[config.mk]
export PLATFORM = asap7
export DESIGN_NAME = fetch_pc_ctrl_flat
export DESIGN_NICKNAME = d
export VERILOG_FILES = /design/src/rtl/fetch_pc_ctrl_if.sv /design/src/rtl/fetch_pc_ctrl.sv /design/src/flat_wrapper.sv
export SDC_FILE = /design/constraint.sdc
export NUM_CORES = 1
export LEC_CHECK = 0
export BUFFER_PORTS_ARGS = -buffer_cell BUFx2_ASAP7_75t_R
export CORE_ASPECT_RATIO = 0.5
export CORE_MARGIN = 1
export CORE_UTILIZATION = 40
export CORNER = TC
export CTS_CLUSTER_SIZE = 16
export DETAILED_ROUTE_END_ITERATION = 8
export PLACE_DENSITY = 0.64
export SKIP_CTS_REPAIR_TIMING = 1
export SYNTH_ARGS = -nofsm -noshare
export SYNTH_HDL_FRONTEND = slang
export SYNTH_SLANG_ARGS = --single-unit
[constraint.sdc]
# times in ps, capacitances in fF
create_clock -name CLK -period 340 [get_ports CLK]
set_clock_uncertainty 10 [all_clocks]
set_input_delay 17 -clock CLK [delete_from_list [all_inputs] [get_ports CLK]]
set_output_delay 17 -clock CLK [all_outputs]
set_load 1 [all_outputs]
[src/rtl/fetch_pc_ctrl_if.sv]
// -----------------------------------------------------------------------------
// fetch_pc_ctrl_if
// Bundles the branch predictor <-> fetch PC controller signals.
//   Predictor -> fetch : if_prediction, if_PBT, id_jump_in_bht,
//                        exe_correction, exe_PBT, exe_CNI
//   Fetch -> predictor : if_PC (tag lookup), ISR_running (tag match qualifier)
// Modports:
//   master : predictor side
//   slave  : fetch PC controller side
// -----------------------------------------------------------------------------
interface fetch_pc_ctrl_if;
  logic        if_prediction;
  logic [10:0] if_PBT;
  logic        id_jump_in_bht;
  logic [1:0]  exe_correction;
  logic [10:0] exe_PBT;
  logic [10:0] exe_CNI;
  logic [10:0] if_PC;
  logic        ISR_running;

  modport master (
    output if_prediction, if_PBT, id_jump_in_bht, exe_correction, exe_PBT, exe_CNI,
    input  if_PC, ISR_running
  );

  modport slave (
    input  if_prediction, if_PBT, id_jump_in_bht, exe_correction, exe_PBT, exe_CNI,
    output if_PC, ISR_running
  );
endinterface

[src/rtl/fetch_pc_ctrl.sv]
// -----------------------------------------------------------------------------
// fetch_pc_ctrl
// Owns the 11-bit (halfword) fetch PC. Each unstalled cycle it selects the next
// PC, in priority order, from: EXE misprediction correction (live or pending),
// interrupt return, interrupt entry, un-predicted ID jump, IF prediction, and
// the sequential increment. Generates the pipeline squash strobes and the
// ISR_running flag.
//
// Ports:
//   CLK, nrst         clock, asynchronous active-low reset
//   en                global enable, 0 freezes all state
//   stall             pipeline stall, holds PC/FSM, latches EXE corrections
//   if_is_compressed  instruction at if_PC is 16-bit (advance by 1 halfword)
//   id_is_jump, id_branchtarget  jump decoded in ID and its target
//   isr_req, isr_ret  interrupt request (level) / return decoded in ID
//   bp (slave)        predictor interface, also carries if_PC and ISR_running
//   squash_if/_id     kill the instruction in IF/ID resp. ID/EXE (this cycle)
//   redirect_src      source selected this cycle (0 seq, 1 corr, 2 ret,
//                     3 isr entry, 4 ID jump, 5 prediction)
// Optional (macro FETCH_PC_PERF_EN): mispredict_cnt, redirect_cnt saturating
// 16-bit counters of applied corrections and of applied other redirects.
// -----------------------------------------------------------------------------
module fetch_pc_ctrl #(
  parameter logic [10:0] RESET_PC   = 11'h000,
  parameter logic [10:0] ISR_VECTOR = 11'h100
) (
  input  logic                 CLK,
  input  logic                 nrst,
  input  logic                 en,
  input  logic                 stall,
  input  logic                 if_is_compressed,
  input  logic                 id_is_jump,
  input  logic [10:0]          id_branchtarget,
  input  logic                 isr_req,
  input  logic                 isr_ret,
  fetch_pc_ctrl_if.slave       bp,
  output logic                 squash_if,
  output logic                 squash_id,
  output logic [2:0]           redirect_src
`ifdef FETCH_PC_PERF_EN
  ,
  output logic [15:0]          mispredict_cnt,
  output logic [15:0]          redirect_cnt
`endif
);

  typedef enum logic [0:0] {
    ST_RUN    = 1'b0,
    ST_FLUSH2 = 1'b1
  } state_t;

  state_t      state_r, state_nxt_s;
  logic [10:0] if_pc_r, if_pc_nxt_s;
  logic        isr_running_r, isr_running_nxt_s;
  logic [10:0] saved_pc_r, saved_pc_nxt_s;
  logic        pend_v_r, pend_v_nxt_s;
  logic [10:0] pend_pc_r, pend_pc_nxt_s;
  logic [10:0] seq_pc_s;
  logic [10:0] corr_pc_s;
  logic        squash_if_s, squash_id_s;
  logic [2:0]  src_s;
  logic        p1_apply_s;
  logic        other_apply_s;

  // Next-PC selection, FSM next state and squash/debug outputs
  always_comb begin
    state_nxt_s       = state_r;
    if_pc_nxt_s       = if_pc_r;
    isr_running_nxt_s = isr_running_r;
    saved_pc_nxt_s    = saved_pc_r;
    pend_v_nxt_s      = pend_v_r;
    pend_pc_nxt_s     = pend_pc_r;
    squash_if_s       = 1'b0;
    squash_id_s       = 1'b0;
    src_s             = 3'd0;
    p1_apply_s        = 1'b0;
    other_apply_s     = 1'b0;
    // 11-bit add wraps 7FF+1 to 000 naturally
    seq_pc_s          = if_pc_r + (if_is_compressed ? 11'd1 : 11'd2);
    corr_pc_s         = bp.exe_correction[0] ? bp.exe_PBT : bp.exe_CNI;

    if (!en) begin
      // everything holds
      state_nxt_s = state_r;
    end else if (stall) begin
      // a correction seen while stalled is remembered; newest one wins
      if (bp.exe_correction[1]) begin
        pend_v_nxt_s  = 1'b1;
        pend_pc_nxt_s = corr_pc_s;
      end else begin
        pend_v_nxt_s  = pend_v_r;
      end
    end else if (bp.exe_correction[1] || pend_v_r) begin
      // a live correction is newer than a pending one, so it takes precedence
      if_pc_nxt_s  = bp.exe_correction[1] ? corr_pc_s : pend_pc_r;
      pend_v_nxt_s = 1'b0;
      squash_if_s  = 1'b1;
      squash_id_s  = 1'b1;
      src_s        = 3'd1;
      p1_apply_s   = 1'b1;
      state_nxt_s  = ST_FLUSH2;
    end else if (state_r == ST_FLUSH2) begin
      // second flush cycle: only a correction may redirect, all else deferred
      if_pc_nxt_s = seq_pc_s;
      squash_if_s = 1'b1;
      squash_id_s = 1'b1;
      state_nxt_s = ST_RUN;
    end else if (isr_ret && isr_running_r) begin
      if_pc_nxt_s       = saved_pc_r;
      isr_running_nxt_s = 1'b0;
      squash_if_s       = 1'b1;
      src_s             = 3'd2;
      other_apply_s     = 1'b1;
    end else if (isr_req && !isr_running_r) begin
      if_pc_nxt_s       = ISR_VECTOR;
      saved_pc_nxt_s    = if_pc_r;
      isr_running_nxt_s = 1'b1;
      squash_if_s       = 1'b1;
      src_s             = 3'd3;
      other_apply_s     = 1'b1;
    end else if (id_is_jump && !bp.id_jump_in_bht) begin
      if_pc_nxt_s   = id_branchtarget;
      squash_if_s   = 1'b1;
      src_s         = 3'd4;
      other_apply_s = 1'b1;
    end else if (bp.if_prediction) begin
      if_pc_nxt_s   = bp.if_PBT;
      src_s         = 3'd5;
      other_apply_s = 1'b1;
    end else begin
      if_pc_nxt_s = seq_pc_s;
    end
  end

  // State registers: PC, FSM, ISR context and pending correction
  always_ff @(posedge CLK or negedge nrst) begin
    if (!nrst) begin
      state_r       <= ST_RUN;
      if_pc_r       <= RESET_PC;
      isr_running_r <= 1'b0;
      saved_pc_r    <= 11'h000;
      pend_v_r      <= 1'b0;
      pend_pc_r     <= 11'h000;
    end else begin
      state_r       <= state_nxt_s;
      if_pc_r       <= if_pc_nxt_s;
      isr_running_r <= isr_running_nxt_s;
      saved_pc_r    <= saved_pc_nxt_s;
      pend_v_r      <= pend_v_nxt_s;
      pend_pc_r     <= pend_pc_nxt_s;
    end
  end

  assign bp.if_PC       = if_pc_r;
  assign bp.ISR_running = isr_running_r;
  assign squash_if      = squash_if_s;
  assign squash_id      = squash_id_s;
  assign redirect_src   = src_s;

`ifdef FETCH_PC_PERF_EN
  logic [15:0] mis_cnt_r;
  logic [15:0] red_cnt_r;

  // Saturating performance counters; apply strobes are already gated by en/stall
  always_ff @(posedge CLK or negedge nrst) begin
    if (!nrst) begin
      mis_cnt_r <= 16'h0000;
      red_cnt_r <= 16'h0000;
    end else begin
      if (p1_apply_s && (mis_cnt_r != 16'hFFFF)) begin
        mis_cnt_r <= mis_cnt_r + 16'd1;
      end else begin
        mis_cnt_r <= mis_cnt_r;
      end
      if (other_apply_s && (red_cnt_r != 16'hFFFF)) begin
        red_cnt_r <= red_cnt_r + 16'd1;
      end else begin
        red_cnt_r <= red_cnt_r;
      end
    end
  end

  assign mispredict_cnt = mis_cnt_r;
  assign redirect_cnt   = red_cnt_r;
`else
  logic unused_apply_s;
  assign unused_apply_s = p1_apply_s ^ other_apply_s;
`endif

endmodule

[src/flat_wrapper.sv]
// flat-port wrapper written by rule: the top's interface ports become plain ports
module fetch_pc_ctrl_flat 
#(
  parameter logic [10:0] RESET_PC   = 11'h000,
  parameter logic [10:0] ISR_VECTOR = 11'h100
)
  (CLK, nrst, en, stall, if_is_compressed, id_is_jump, id_branchtarget, isr_req, isr_ret, squash_if, squash_id, redirect_src, bp_if_prediction, bp_if_PBT, bp_id_jump_in_bht, bp_exe_correction, bp_exe_PBT, bp_exe_CNI, bp_if_PC, bp_ISR_running);
  fetch_pc_ctrl_if bp_i ();
  input  logic CLK;
  input  logic nrst;
  input  logic en;
  input  logic stall;
  input  logic if_is_compressed;
  input  logic id_is_jump;
  input  logic [10:0] id_branchtarget;
  input  logic isr_req;
  input  logic isr_ret;
  output logic squash_if;
  output logic squash_id;
  output logic [2:0] redirect_src;
  input wire logic [$bits(bp_i.if_prediction)-1:0] bp_if_prediction;
  input wire logic [$bits(bp_i.if_PBT)-1:0] bp_if_PBT;
  input wire logic [$bits(bp_i.id_jump_in_bht)-1:0] bp_id_jump_in_bht;
  input wire logic [$bits(bp_i.exe_correction)-1:0] bp_exe_correction;
  input wire logic [$bits(bp_i.exe_PBT)-1:0] bp_exe_PBT;
  input wire logic [$bits(bp_i.exe_CNI)-1:0] bp_exe_CNI;
  output wire logic [$bits(bp_i.if_PC)-1:0] bp_if_PC;
  output wire logic [$bits(bp_i.ISR_running)-1:0] bp_ISR_running;
  assign bp_i.if_prediction = bp_if_prediction;
  assign bp_i.if_PBT = bp_if_PBT;
  assign bp_i.id_jump_in_bht = bp_id_jump_in_bht;
  assign bp_i.exe_correction = bp_exe_correction;
  assign bp_i.exe_PBT = bp_exe_PBT;
  assign bp_i.exe_CNI = bp_exe_CNI;
  assign bp_if_PC = bp_i.if_PC;
  assign bp_ISR_running = bp_i.ISR_running;
  fetch_pc_ctrl #(.RESET_PC(RESET_PC), .ISR_VECTOR(ISR_VECTOR)) u_core (.CLK(CLK), .nrst(nrst), .en(en), .stall(stall), .if_is_compressed(if_is_compressed), .id_is_jump(id_is_jump), .id_branchtarget(id_branchtarget), .isr_req(isr_req), .isr_ret(isr_ret), .bp(bp_i), .squash_if(squash_if), .squash_id(squash_id), .redirect_src(redirect_src));
endmodule
==> Word-level counts from Yosys, hierarchy flattened <==
Index checks and enable logic that the tools add are counted.
{ "totals": {"reg_bits": 36, "input_bits": 56} }
{ "op_classes": {"n_eq_ne": 1, "n_addsub": 1, "n_mux": 34, "n_reduce_logical": 13, "bitwise": 4} }
{ "op_table": {"columns": ["op", "n"], "rows": [
  ["11-bit 2-to-1 mux", 8],
  ["3-bit 2-to-1 mux", 8],
  ["1-bit 2-to-1 mux", 17],
  ["11-bit adder", 1],
  ["6-bit AND reduction", 1],
  ["5-bit AND reduction", 1],
  ["1-bit NOT", 4],
  ["2-bit AND reduction", 2],
  ["2-bit nonzero test", 2],
  ["1-bit logical AND", 3],
  ["3-bit AND reduction", 1],
  ["1-bit zero test", 2],
  ["2-bit 2-to-1 mux", 1],
  ["2-bit by 1-bit != test with 1-bit output, second input constant", 1],
  ["1-bit logical OR", 1]
]} }

==> Logic depth before layout (Yosys ltp) <==
Gate-level depths: netlist (run 1).
{ "logic_depth": {"ltp_word": 9, "ltp_mapped": 7, "depth_no_buf": 5} }

==> Worst setup path before layout (run 1) <==
No wires, ideal clock.
{ "synth_timing": {"path_kind": "register -> register", "start": "register u_core.if_pc_r[1] (netlist: u_core.bp.if_PC[1])", "end": "register u_core.if_pc_r[9] (netlist: u_core.bp.if_PC[9])", "slack_ps": 46.5, "stages_incl_launch_ff": 7, "setup_ps": 21.4, "t_arrival_ps": 262.1, "period_less_slack_ps": 293.5, "path_cell_list": "DFFASRHQNx1 -> AO211x2 -> OR5x1 -> BUFx3 -> OR3x1 -> XNOR2x2 -> AO221x1"} }
{ "synth_between": {"elab_chain_len": 7} }
{ "synth_rtl": {"columns": ["element", "line_no", "rtl"], "rows": [
  ["start, declared", "fetch_pc_ctrl.sv:53", "logic [10:0] if_pc_r, if_pc_nxt_s;"],
  ["start signal, assigned", "fetch_pc_ctrl.sv:146", "if_pc_r <= if_pc_nxt_s;"],
  ["11-bit adder *", "fetch_pc_ctrl.sv:79", "seq_pc_s = if_pc_r + (if_is_compressed ? 11'd1 : 11'd2);"],
  ["11-bit 2-to-1 mux", "fetch_pc_ctrl.sv:126", "end else if (bp.if_prediction) begin"],
  ["11-bit 2-to-1 mux", "fetch_pc_ctrl.sv:121", "end else if (id_is_jump && !bp.id_jump_in_bht) begin"],
  ["11-bit 2-to-1 mux", "fetch_pc_ctrl.sv:114", "end else if (isr_req && !isr_running_r) begin"],
  ["11-bit 2-to-1 mux", "fetch_pc_ctrl.sv:108", "end else if (isr_ret && isr_running_r) begin"],
  ["11-bit 2-to-1 mux *", "fetch_pc_ctrl.sv:102", "end else if (state_r == ST_FLUSH2) begin"],
  ["11-bit 2-to-1 mux *", "fetch_pc_ctrl.sv:93", "end else if (bp.exe_correction[1] || pend_v_r) begin"]
]} }
Every way passes the cells marked *; elsewhere a longest branch is shown, timed or not.
A chain may end at the register's enable or synchronous reset.

==> Final worst setup path (run 1) <==
{ "layout_timing": {"start": "register u_core.isr_running_r (netlist: u_core.bp.ISR_running)", "end": "output squash_if"} }
{ "layout_between": {"elab_chain_len": 8, "word_cells_on_any_way": 9} }
{ "layout_rtl": {"columns": ["element", "line_no", "rtl"], "rows": [
  ["start, declared", "fetch_pc_ctrl.sv:54", "logic isr_running_r, isr_running_nxt_s;"],
  ["start signal, assigned", "fetch_pc_ctrl.sv:147", "isr_running_r <= isr_running_nxt_s;"],
  ["1-bit zero test", "fetch_pc_ctrl.sv:114", null],
  ["1-bit logical AND", "fetch_pc_ctrl.sv:114", null],
  ["1-bit 2-to-1 mux", "fetch_pc_ctrl.sv:114", null],
  ["1-bit 2-to-1 mux *", "fetch_pc_ctrl.sv:108", null],
  ["1-bit 2-to-1 mux *", "fetch_pc_ctrl.sv:102", null],
  ["1-bit 2-to-1 mux *", "fetch_pc_ctrl.sv:93", null],
  ["1-bit 2-to-1 mux *", "fetch_pc_ctrl.sv:85", "end else if (stall) begin"],
  ["1-bit 2-to-1 mux *", "fetch_pc_ctrl.sv:82", "if (!en) begin"],
  ["end, declared", "flat_wrapper.sv:18", "output logic squash_if;"]
]} }
Marks and branches as above.

==> results.sh, run 1 <==
export IMPL_status="complete, no violations"
export IMPL_yosys_warnings=1
export IMPL_fin_crit_ps=323.7
export IMPL_ir_worst_vdd_uv=2461
export IMPL_drv_cap=0
export IMPL_whs_ps=5.867
export IMPL_rsz0062_at_grt="no"
export IMPL_drt_pass1_iter_count=3
export IMPL_slowest_stage="DFFASRHQNx1"
export IMPL_final_hold_viol_count=0
export IMPL_grt_overflow=0
export IMPL_dr_wl_m3_um=398
export IMPL_routed_wl_um=949
export IMPL_slowest_delay_ps=74
export IMPL_tightest_slew_ps=157.8
export IMPL_wire_per_inst_um=2.050
export IMPL_io_pins=73
export IMPL_cts_tree="built"
export IMPL_vias_per_cell=7.019
export IMPL_end_kind="output port"
export IMPL_hp_class="primary input to register"
export IMPL_crit_chain="AND2x2 > AOI21x1 > AND4x1 > NOR2x1 > BUFx2"
export IMPL_synth_simple_area_share_pct=23.32
export IMPL_worstPathArrival_ps=297
export IMPL_fmax_mhz=3090
export IMPL_fin_setup_tns_ps=0
export IMPL_final_common_cell="BUFx2"
export IMPL_synth_fa_ha_area_share_pct=0
export IMPL_ys_seq_elements=36
export IMPL_drive_above_1_share_pct=43.83
export IMPL_core_um2=93.68
export IMPL_synth_flop_cell="DFFASRHQNx1"
export IMPL_grt_pass1_vias=2918
export IMPL_finalSetupViolCount=0
export IMPL_antennaDiodeCount=0
export IMPL_synthArstFlopShare_pct=100.0
export IMPL_synth_xor_area_share_pct=2.925
export IMPL_drtIter0Drc=46
export IMPL_root_buffer="BUFx4"
export IMPL_grt_use_total_pct=8.105
export IMPL_synth_cells=301
export IMPL_areaGrowthSynthToFinish_pct=23.10
export IMPL_die_h_um=8.972
export IMPL_drv_slew=0
export IMPL_leakage_nw=34.60
export IMPL_final_nets=469
export IMPL_num_rows=25
export IMPL_initial_core_util_pct=41.51
export IMPL_gp_congestion=0.5425
export IMPL_die_w_um=15.94
export IMPL_clock_latency_ps=55
export IMPL_path_max_fanout=12
export IMPL_critPathRequiredTime_ps=313
export IMPL_io_buffers=72
export IMPL_grt_first_pass_wirelength_um=1460
export IMPL_die_area_um2=143.0
export IMPL_routedLengthm2_um=401
export IMPL_synth_compound_area_share_pct=31.98
export IMPL_cts_path_max_buffers=2
export IMPL_slew_headroom_pct=50.70
export IMPL_dp_hpwl_um=746.8
export IMPL_clk_pin_slew_ps=21
export IMPL_synth_distinct_cells=34
export IMPL_vias=3250
export IMPL_worstSetupPathType="register to output port"
export IMPL_netlist_area_um2=38.89
export IMPL_cp_start_kind="register"
export IMPL_layout_common_cells="BUFx2, DFFASRHQNx1, TIEHIx1, NAND2x1, OA21x2"
export IMPL_p_per_area_nw_per_um2=9213
export IMPL_cts_sinks=36
export IMPL_avgSynthCellArea_um2=0.1292
export IMPL_numCtsBuffers=5
export IMPL_period_share_pct=95.19
export IMPL_htreeDepth=2
export IMPL_ant_nets=0
export IMPL_drc_errors=0
export IMPL_grt_start_max_net_pins=37
export IMPL_synth_comb_area_leader="compound AO/OA/AOI/OAI gates"
export IMPL_ys_seq_area_share_pct=35.10
export IMPL_wl_m4_um=125
per-layer routing:
layer / share of wire (%) / global-route usage (%)
M7: 0 / 0
M5: 2.4 / 1.669
M4: 13 / 2.866
M3: 42 / 14.00
M6: 0 / 0
M2: 42 / 21.12
synthesized netlist by cell type (2+ instances only):
cell         number  share of area, %
AND2x2           21               4.7
AND3x1           11               2.5
AND4x1            5               1.3
AO21x1           25               5.6
AO221x1           3               1.1
AO22x1            4               1.3
AO31x2            2               1.2
AO32x1            4               1.2
AOI211x1          2              0.90
AOI21x1           8               2.4
BUFx2            15               2.8
DFFASRHQNx1      36                35
INVx1            30               3.4
NAND2x1          35               7.9
NOR2x1           13               2.9
OA211x2          17               5.1
OA21x2           34               8.9
OA222x2           2              0.90
OAI21x1           2              0.60
OAI22x1           3               1.1
OR2x2             3              0.67
OR3x1             8               1.8
OR4x1             2              0.52
XNOR2x2           6               2.5
worst max-delay path, delay by kind of cell, from the launching register on:
family                 cells  cell delay (ps)
AOI/OAI and AO/OA          1               47
buffers and inverters      1               25
DFF                        1               74
and+or+nand+nor            3               96
kinds of logic after synthesis:
group,Yosys count
and+or+nand+nor,101
AOI/OAI and AO/OA,109
xor gates and xnor gates,7
buffers and inverters,47
other,1
DFF,36
stage by stage:
step,total power [mW],worst slack [ps],std cells,area (um2),util [%]
finish,0.4410,16.35,463,47.87,51.10
floorplan,0.3103,46.50,336,40.42,-
global placement,0.3532,38.62,445,46.20,49.32
global route,0.4556,7.223,463,47.87,51.10
detailed placement,0.3551,35.38,445,46.20,49.32
CTS,0.4396,14.88,452,47.06,50.24
state kept, by name (all words and copies together) (netlist names):
signal and cells:
u_core.bp.if_PC 11, u_core.pend_pc_r 11, u_core.saved_pc_r 11, u_core.bp.ISR_running 1, u_core.pend_v_r 1, u_core.state_r 1
worst paths after layout:
check                      cells after the start  slack, ps                     to             startpoint
min                                            4          6    u_core.pend_pc_r[6]                  stall
max                                            5         16              squash_if  u_core.bp.ISR_running
max reg2reg                                    5         35    u_core.bp.if_PC[10]     u_core.bp.if_PC[0]
min reg2reg                                    1         53  u_core.bp.ISR_running  u_core.bp.ISR_running
min in group asynchronous                      3          9     u_core.bp.if_PC[5]                   nrst
max in group asynchronous                      4        235    u_core.pend_pc_r[1]                   nrst
report_power, final:
| part | internal, mW | switching (mW) | leakage (nW) |
|---|---|---|---|
| sequential | 0.145 | 0.0235 | 6.72 |
| combinational | 0.0943 | 0.0916 | 26.8 |
| clock | 0.0462 | 0.0401 | 1.07 |
| total | 0.286 | 0.155 | 34.6 |
cell type report:
cell class / count / area [um2]
tie cells: 36 / 1.575
multi-input cells: 217 / 22.64
inverters: 31 / 1.371
flip-flops and latches: 36 / 13.65
repair buffers: 86 / 6.313
fillers: 531 / 45.81
clock buffers: 7 / 0.8602
well taps: 50 / 1.458
No activity file was read; power rests on OpenSTA's default activity.
==> run 2: changes to the inputs <==
Settings changed: PLACE_DENSITY 0.64 to 0.62.
==> run 2 against run 1 <==
Die area stayed put. Critical path type unchanged. Register-to-register slack better by 2 ps. Non-clock buffer count grew 1. Core utilization increased by 0.062 points. Routed wire length is 0.63% higher. Maximum frequency down 0.95%. Critical path depth is the same. Sequential share of layout area about the same. Highest routed layer unchanged. Critical endpoint unchanged. Global-route usage increased by 0.17 points. Largest power group unchanged.
==> results.sh, run 2 (synthesis gave the netlist of run 1 again) <==
export IMPL_p_per_area_nw_per_um2=9133
export IMPL_initial_core_util_pct=41.51
export IMPL_hp_start="stall"
export IMPL_fin_setup_tns_ps=0
export IMPL_clkPwrFrac_pct=19.0
export IMPL_final_common_cell="BUFx2"
export IMPL_clock_latency_ps=55
export IMPL_seqCellArea_um2=13.65
export IMPL_drv_slew=0
export IMPL_finalSetupViolCount=0
export IMPL_vias_per_cell=6.974
export IMPL_critPathRequiredTime_ps=313
export IMPL_slowest_delay_ps=73
export IMPL_drt_pass1_iter_count=3
export IMPL_slew_headroom_pct=50.14
export IMPL_num_rows=25
export IMPL_grt_first_pass_wirelength_um=1480
export IMPL_status="complete, no violations"
export IMPL_dp_hpwl_um=748.7
export IMPL_worstSetupPathType="register to output port"
export IMPL_rsz0062_at_grt="no"
export IMPL_fin_crit_ps=326.8
export IMPL_drive_above_1_share_pct=44.10
export IMPL_final_nets=470
export IMPL_path_max_fanout=12
export IMPL_crit_chain="AND2x2 > AOI21x1 > AND4x1 > NOR2x1 > BUFx2"
export IMPL_drv_cap=0
export IMPL_leakage_nw=34.69
export IMPL_hp_class="primary input to register"
export IMPL_final_area_um2=47.92
export IMPL_power_internal_uw=281.7
export IMPL_grt_start_max_net_pins=37
export IMPL_startpoint="u_core.bp.ISR_running"
export IMPL_cts_tree="built"
export IMPL_pwr_share_seq_pct=38.7
export IMPL_wire_per_inst_um=2.054
export IMPL_period_share_pct=96.10
export IMPL_slowest_stage="DFFASRHQNx1"
export IMPL_final_hold_viol_count=0
export IMPL_cts_path_max_buffers=2
export IMPL_drc_errors=0
export IMPL_die_h_um=8.972
export IMPL_cp_start_kind="register"
export IMPL_multi_input_area_um2=22.64
export IMPL_io_buffers=72
export IMPL_antennaDiodeCount=0
export IMPL_post_dp_cell_area_um2=46.29
export IMPL_htreeDepth=2
export IMPL_grt_overflow=0
export IMPL_p_comb_share_pct=42.4
export IMPL_grt_pass1_vias=2945
export IMPL_r2r_setup_slack_ps=37
export IMPL_die_w_um=15.94
export IMPL_power_switching_uw=155.9
export IMPL_cts_sinks=36
export IMPL_tightest_slew_ps=159.6
export IMPL_ant_nets=0
export IMPL_vias=3243
export IMPL_drtIter0Drc=83
export IMPL_p_sw_share_pct=35.63
export IMPL_fmax_mhz=3060
export IMPL_ir_worst_vdd_uv=2029
export IMPL_routed_wl_um=955
export IMPL_layout_common_cells="BUFx2, DFFASRHQNx1, TIEHIx1, NAND2x1, OA21x2"
export IMPL_n_fill_cell=492
export IMPL_end_kind="output port"
export IMPL_gp_congestion=0.5540
export IMPL_clk_pin_slew_ps=21
export IMPL_worstPathArrival_ps=300
export IMPL_areaGrowthSynthToFinish_pct=23.25
export IMPL_r2r_start="u_core.bp.if_PC[0]"
export IMPL_die_area_um2=143.0
export IMPL_io_pins=73
export IMPL_core_um2=93.68
export IMPL_root_buffer="BUFx4"
export IMPL_grt_use_total_pct=8.272
export IMPL_numCtsBuffers=5
==> run 2: cell count changes in the layout (fill, tap and decap cells not counted) <==
| cell | previous run | this run |
|---|---|---|
| BUFx2 | 83 | 85 |
| BUFx8 | 2 | 1 |
| BUFx3 | 3 | 4 |
==> run 2: final cells by class <==
cell class / instances / area share [%]
Sequential cell: 36 / 28.48
Inverter: 31 / 2.860
Clock buffer: 8 / 1.734
Timing Repair Buffer: 87 / 13.36
Tap cell: 50 / 3.042
Multi-Input combinational cell: 217 / 47.25
Tie cell: 36 / 3.286
==> run 2: per-layer routing <==
metal | vias to the layer above | global-route usage, % | share of wire [%] | wire [um]
M6 | 0 | 0 | 0 | 0
M4 | 28 | 3.287 | 14 | 129
M2 | 1760 | 21.61 | 44 | 419
M7 | - | 0 | 0 | 0
M5 | 0 | 2.033 | 2.5 | 24
M1 | 1242 | - | - | -
M3 | 213 | 13.71 | 40 | 382
==> run 2: metrics by stage <==
stage	worst slack, ps	hold slack (ps)	instances	util, %	power (mW)
finish	13.24	6.912	465	51.16	0.4377
global route	0.1449	7.370	465	51.16	0.4534
CTS	11.43	-19.64	454	50.30	0.4366
detailed placement	42.72	42.58	446	49.42	0.3549
global placement	45.69	42.07	446	49.42	0.3537
floorplan	46.50	-14.16	336	-	0.3103
==> run 2: critical path: cells and delay by family, from the launching register on <==
family | cells | cell delay [ps]
AO/OA/AOI/OAI | 1 | 48
buffers and inverters | 1 | 25
flip-flops | 1 | 73
AND/OR/NAND/NOR | 3 | 99
==> run 2: path summary, 6_finish.rpt <==
check                           cells after the start                     to
worst min register to register                      1  u_core.bp.ISR_running
worst min-delay path                                4    u_core.pend_pc_r[5]
worst max-delay path                                5              squash_if
min in group asynchronous                           3     u_core.bp.if_PC[6]
worst max register to register                      5     u_core.bp.if_PC[9]
max in group asynchronous                           4    u_core.pend_pc_r[9]
==> run 2: power groups by stage <==
stage	combinational (mW)	sequential, mW	clock (mW)
global placement	0.182	0.172	0
floorplan	0.141	0.169	0
detailed placement	0.183	0.172	0
finish	0.185	0.169	0.0831
global route	0.195	0.171	0.0876
CTS	0.183	0.169	0.0841
==> run 3: changes to the inputs <==
--- a/config.mk
+++ b/config.mk
@@ -12,2 +12,3 @@
 export CORNER = TC
+export CTS_CLUSTER_DIAMETER = 50
 export CTS_CLUSTER_SIZE = 16
==> constraint.sdc (replaced) <==
# times in ps, capacitances in fF
create_clock -name CLK -period 340 [get_ports CLK]
set_clock_uncertainty 10 [all_clocks]
set_input_delay 34 -clock CLK [delete_from_list [all_inputs] [get_ports CLK]]
set_output_delay 34 -clock CLK [all_outputs]
set_load 1 [all_outputs]
==> run 3 against run 2 <==
The run now ends with negative hold slack unresolved. Total power rose by 0.41%. Routed wire length is 0.84% higher. Cell count down 1.9%. Highest routed layer unchanged. Clock power hardly changed. Combinational power about the same.
==> results.sh, run 3 (synthesis gave the netlist of run 1 again) <==
export IMPL_root_buffer="BUFx4"
export IMPL_end_kind="output port"
export IMPL_clock_latency_ps=55
export IMPL_wire_per_inst_um=2.112
export IMPL_fin_crit_ps=315.3
export IMPL_dr_wl_m3_um=382
export IMPL_routedLengthm2_um=441
export IMPL_num_rows=25
export IMPL_ant_nets=0
export IMPL_period_share_pct=92.74
export IMPL_power_switching_uw=156.5
export IMPL_slew_headroom_pct=48.60
export IMPL_areaGrowthSynthToFinish_pct=21.63
export IMPL_grt_pass1_vias=2911
export IMPL_numCtsBuffers=5
export IMPL_drive_above_1_share_pct=42.86
export IMPL_place_inst=446
export IMPL_core_um2=93.68
export IMPL_io_pins=73
export IMPL_ir_worst_vdd_uv=2114
export IMPL_grt_first_pass_wirelength_um=1487
export IMPL_preCtsSetupSlack_ps=41.28
export IMPL_routed_wl_um=963
export IMPL_vias_per_cell=7.086
export IMPL_layout_common_cells="BUFx2, DFFASRHQNx1, TIEHIx1, NAND2x1, OA21x2"
export IMPL_p_per_area_nw_per_um2=9292
export IMPL_grt_overflow=0
export IMPL_grt_start_max_net_pins=37
export IMPL_final_common_cell="BUFx2"
export IMPL_crit_chain="INVx2 > NAND2x1 > AO32x1 > BUFx2"
export IMPL_whs_ps=-3.609
export IMPL_status="finished with violations"
export IMPL_worstPathArrival_ps=271
export IMPL_antennaDiodeCount=0
export IMPL_final_cell_count_no_fill=456
export IMPL_p_sw_share_pct=35.62
export IMPL_critPathRequiredTime_ps=296
export IMPL_tightest_slew_ps=164.5
export IMPL_slowest_stage="DFFASRHQNx1"
export IMPL_io_buffers=72
export IMPL_finalSetupViolCount=0
export IMPL_drv_cap=0
export IMPL_p_comb_share_pct=42.6
export IMPL_vias=3231
export IMPL_drtIter0Drc=83
export IMPL_cts_sinks=36
export IMPL_fmax_mhz=3171
export IMPL_n_fill_cell=517
export IMPL_gp_congestion=0.5688
export IMPL_hp_class="primary input to async pin"
export IMPL_cp_start_kind="register"
export IMPL_dp_hpwl_um=757.1
export IMPL_grt_use_total_pct=8.265
export IMPL_htreeDepth=2
export IMPL_fin_setup_tns_ps=0
export IMPL_drc_errors=0
export IMPL_initial_core_util_pct=41.51
export IMPL_violations="negative hold slack"
export IMPL_cts_tree="built"
export IMPL_crit_family="flip-flops"
export IMPL_final_hold_viol_count=19
export IMPL_cts_path_max_buffers=2
export IMPL_slowest_delay_ps=72
export IMPL_drt_pass1_iter_count=3
export IMPL_die_h_um=8.972
export IMPL_die_w_um=15.94
export IMPL_worstSetupPathType="register to output port"
export IMPL_rsz0062_at_grt="no"
export IMPL_path_max_fanout=10
export IMPL_clk_pin_slew_ps=22
export IMPL_setup_ws_ps=24.67
export IMPL_drv_slew=0
export IMPL_die_area_um2=143.0
export IMPL_final_nets=461
export IMPL_leakage_nw=34.14
export IMPL_clkPwrFrac_pct=18.9
export IMPL_wl_m4_um=116
export IMPL_pwr_share_seq_pct=38.5
export IMPL_cp_num_buf_inv=2
export IMPL_power_internal_uw=282.9
==> run 3: cell count changes in the layout (fill, tap and decap cells not counted) <==
| cell | before | now |
|---|---|---|
| BUFx3 | 4 | 6 |
| BUFx2 | 85 | 74 |
==> run 3: power groups by stage <==
stage | Combinational, mW | Clock [mW] | Sequential, mW
6_report | 0.187 | 0.0830 | 0.169
5_1_grt | 0.196 | 0.0873 | 0.171
4_1_cts | 0.184 | 0.0835 | 0.169
3_5_place_dp | 0.183 | 0 | 0.172
3_3_place_gp | 0.182 | 0 | 0.172
2_1_floorplan | 0.141 | 0 | 0.169
==> run 3: metrics by stage <==
| stage | power (mW) | cell area (um2) | util [%] |
|---|---|---|---|
| floorplan | 0.3103 | 40.42 | - |
| global placement | 0.3536 | 46.29 | 49.42 |
| detailed placement | 0.3552 | 46.29 | 49.42 |
| CTS | 0.4365 | 47.12 | 50.30 |
| global route | 0.4542 | 47.30 | 50.49 |
| finish | 0.4395 | 47.30 | 50.49 |
==> run 3: worst reg2reg max path, stage by stage (launching register included) <==
cell and delay [ps]:
DFFASRHQNx1 78, AO211x2 36, OR5x1 71, OR3x1 38, XNOR2x2 29, AO221x1 24
==> run 3: final cells by class <==
class                           instances  area, um2  area share (%)
Clock buffer                            8     0.8311           1.757
Inverter                               31      1.371           2.898
Multi-Input combinational cell        217      22.64           47.87
Sequential cell                        36      13.65           28.85
Tap cell                               50      1.458           3.083
Tie cell                               36      1.575           3.329
Timing Repair Buffer                   78      5.774           12.21
==> run 3: worst paths after layout <==
kind,depth (start not counted),start,slack (ps),to
worst max-delay path,4,u_core.bp.ISR_running,25,redirect_src[0]
worst min-delay path,1,nrst,-4,u_core.pend_pc_r[2]
worst max register to register,5,u_core.bp.if_PC[0],36,u_core.bp.if_PC[9]
worst min register to register,1,u_core.bp.ISR_running,54,u_core.bp.ISR_running
max in group asynchronous,1,nrst,290,u_core.saved_pc_r[9]
min in group CLK,3,bp_exe_CNI[8],10,u_core.pend_pc_r[8]
==> run 3: routing by layer <==
layer	track usage, %	up-vias	part of all wire, %
M1	-	1224	-
M2	22.57	1775	46
M3	13.37	204	40
M4	2.950	28	12
M5	1.669	0	2.4
M6	0	0	0
M7	0	-	0
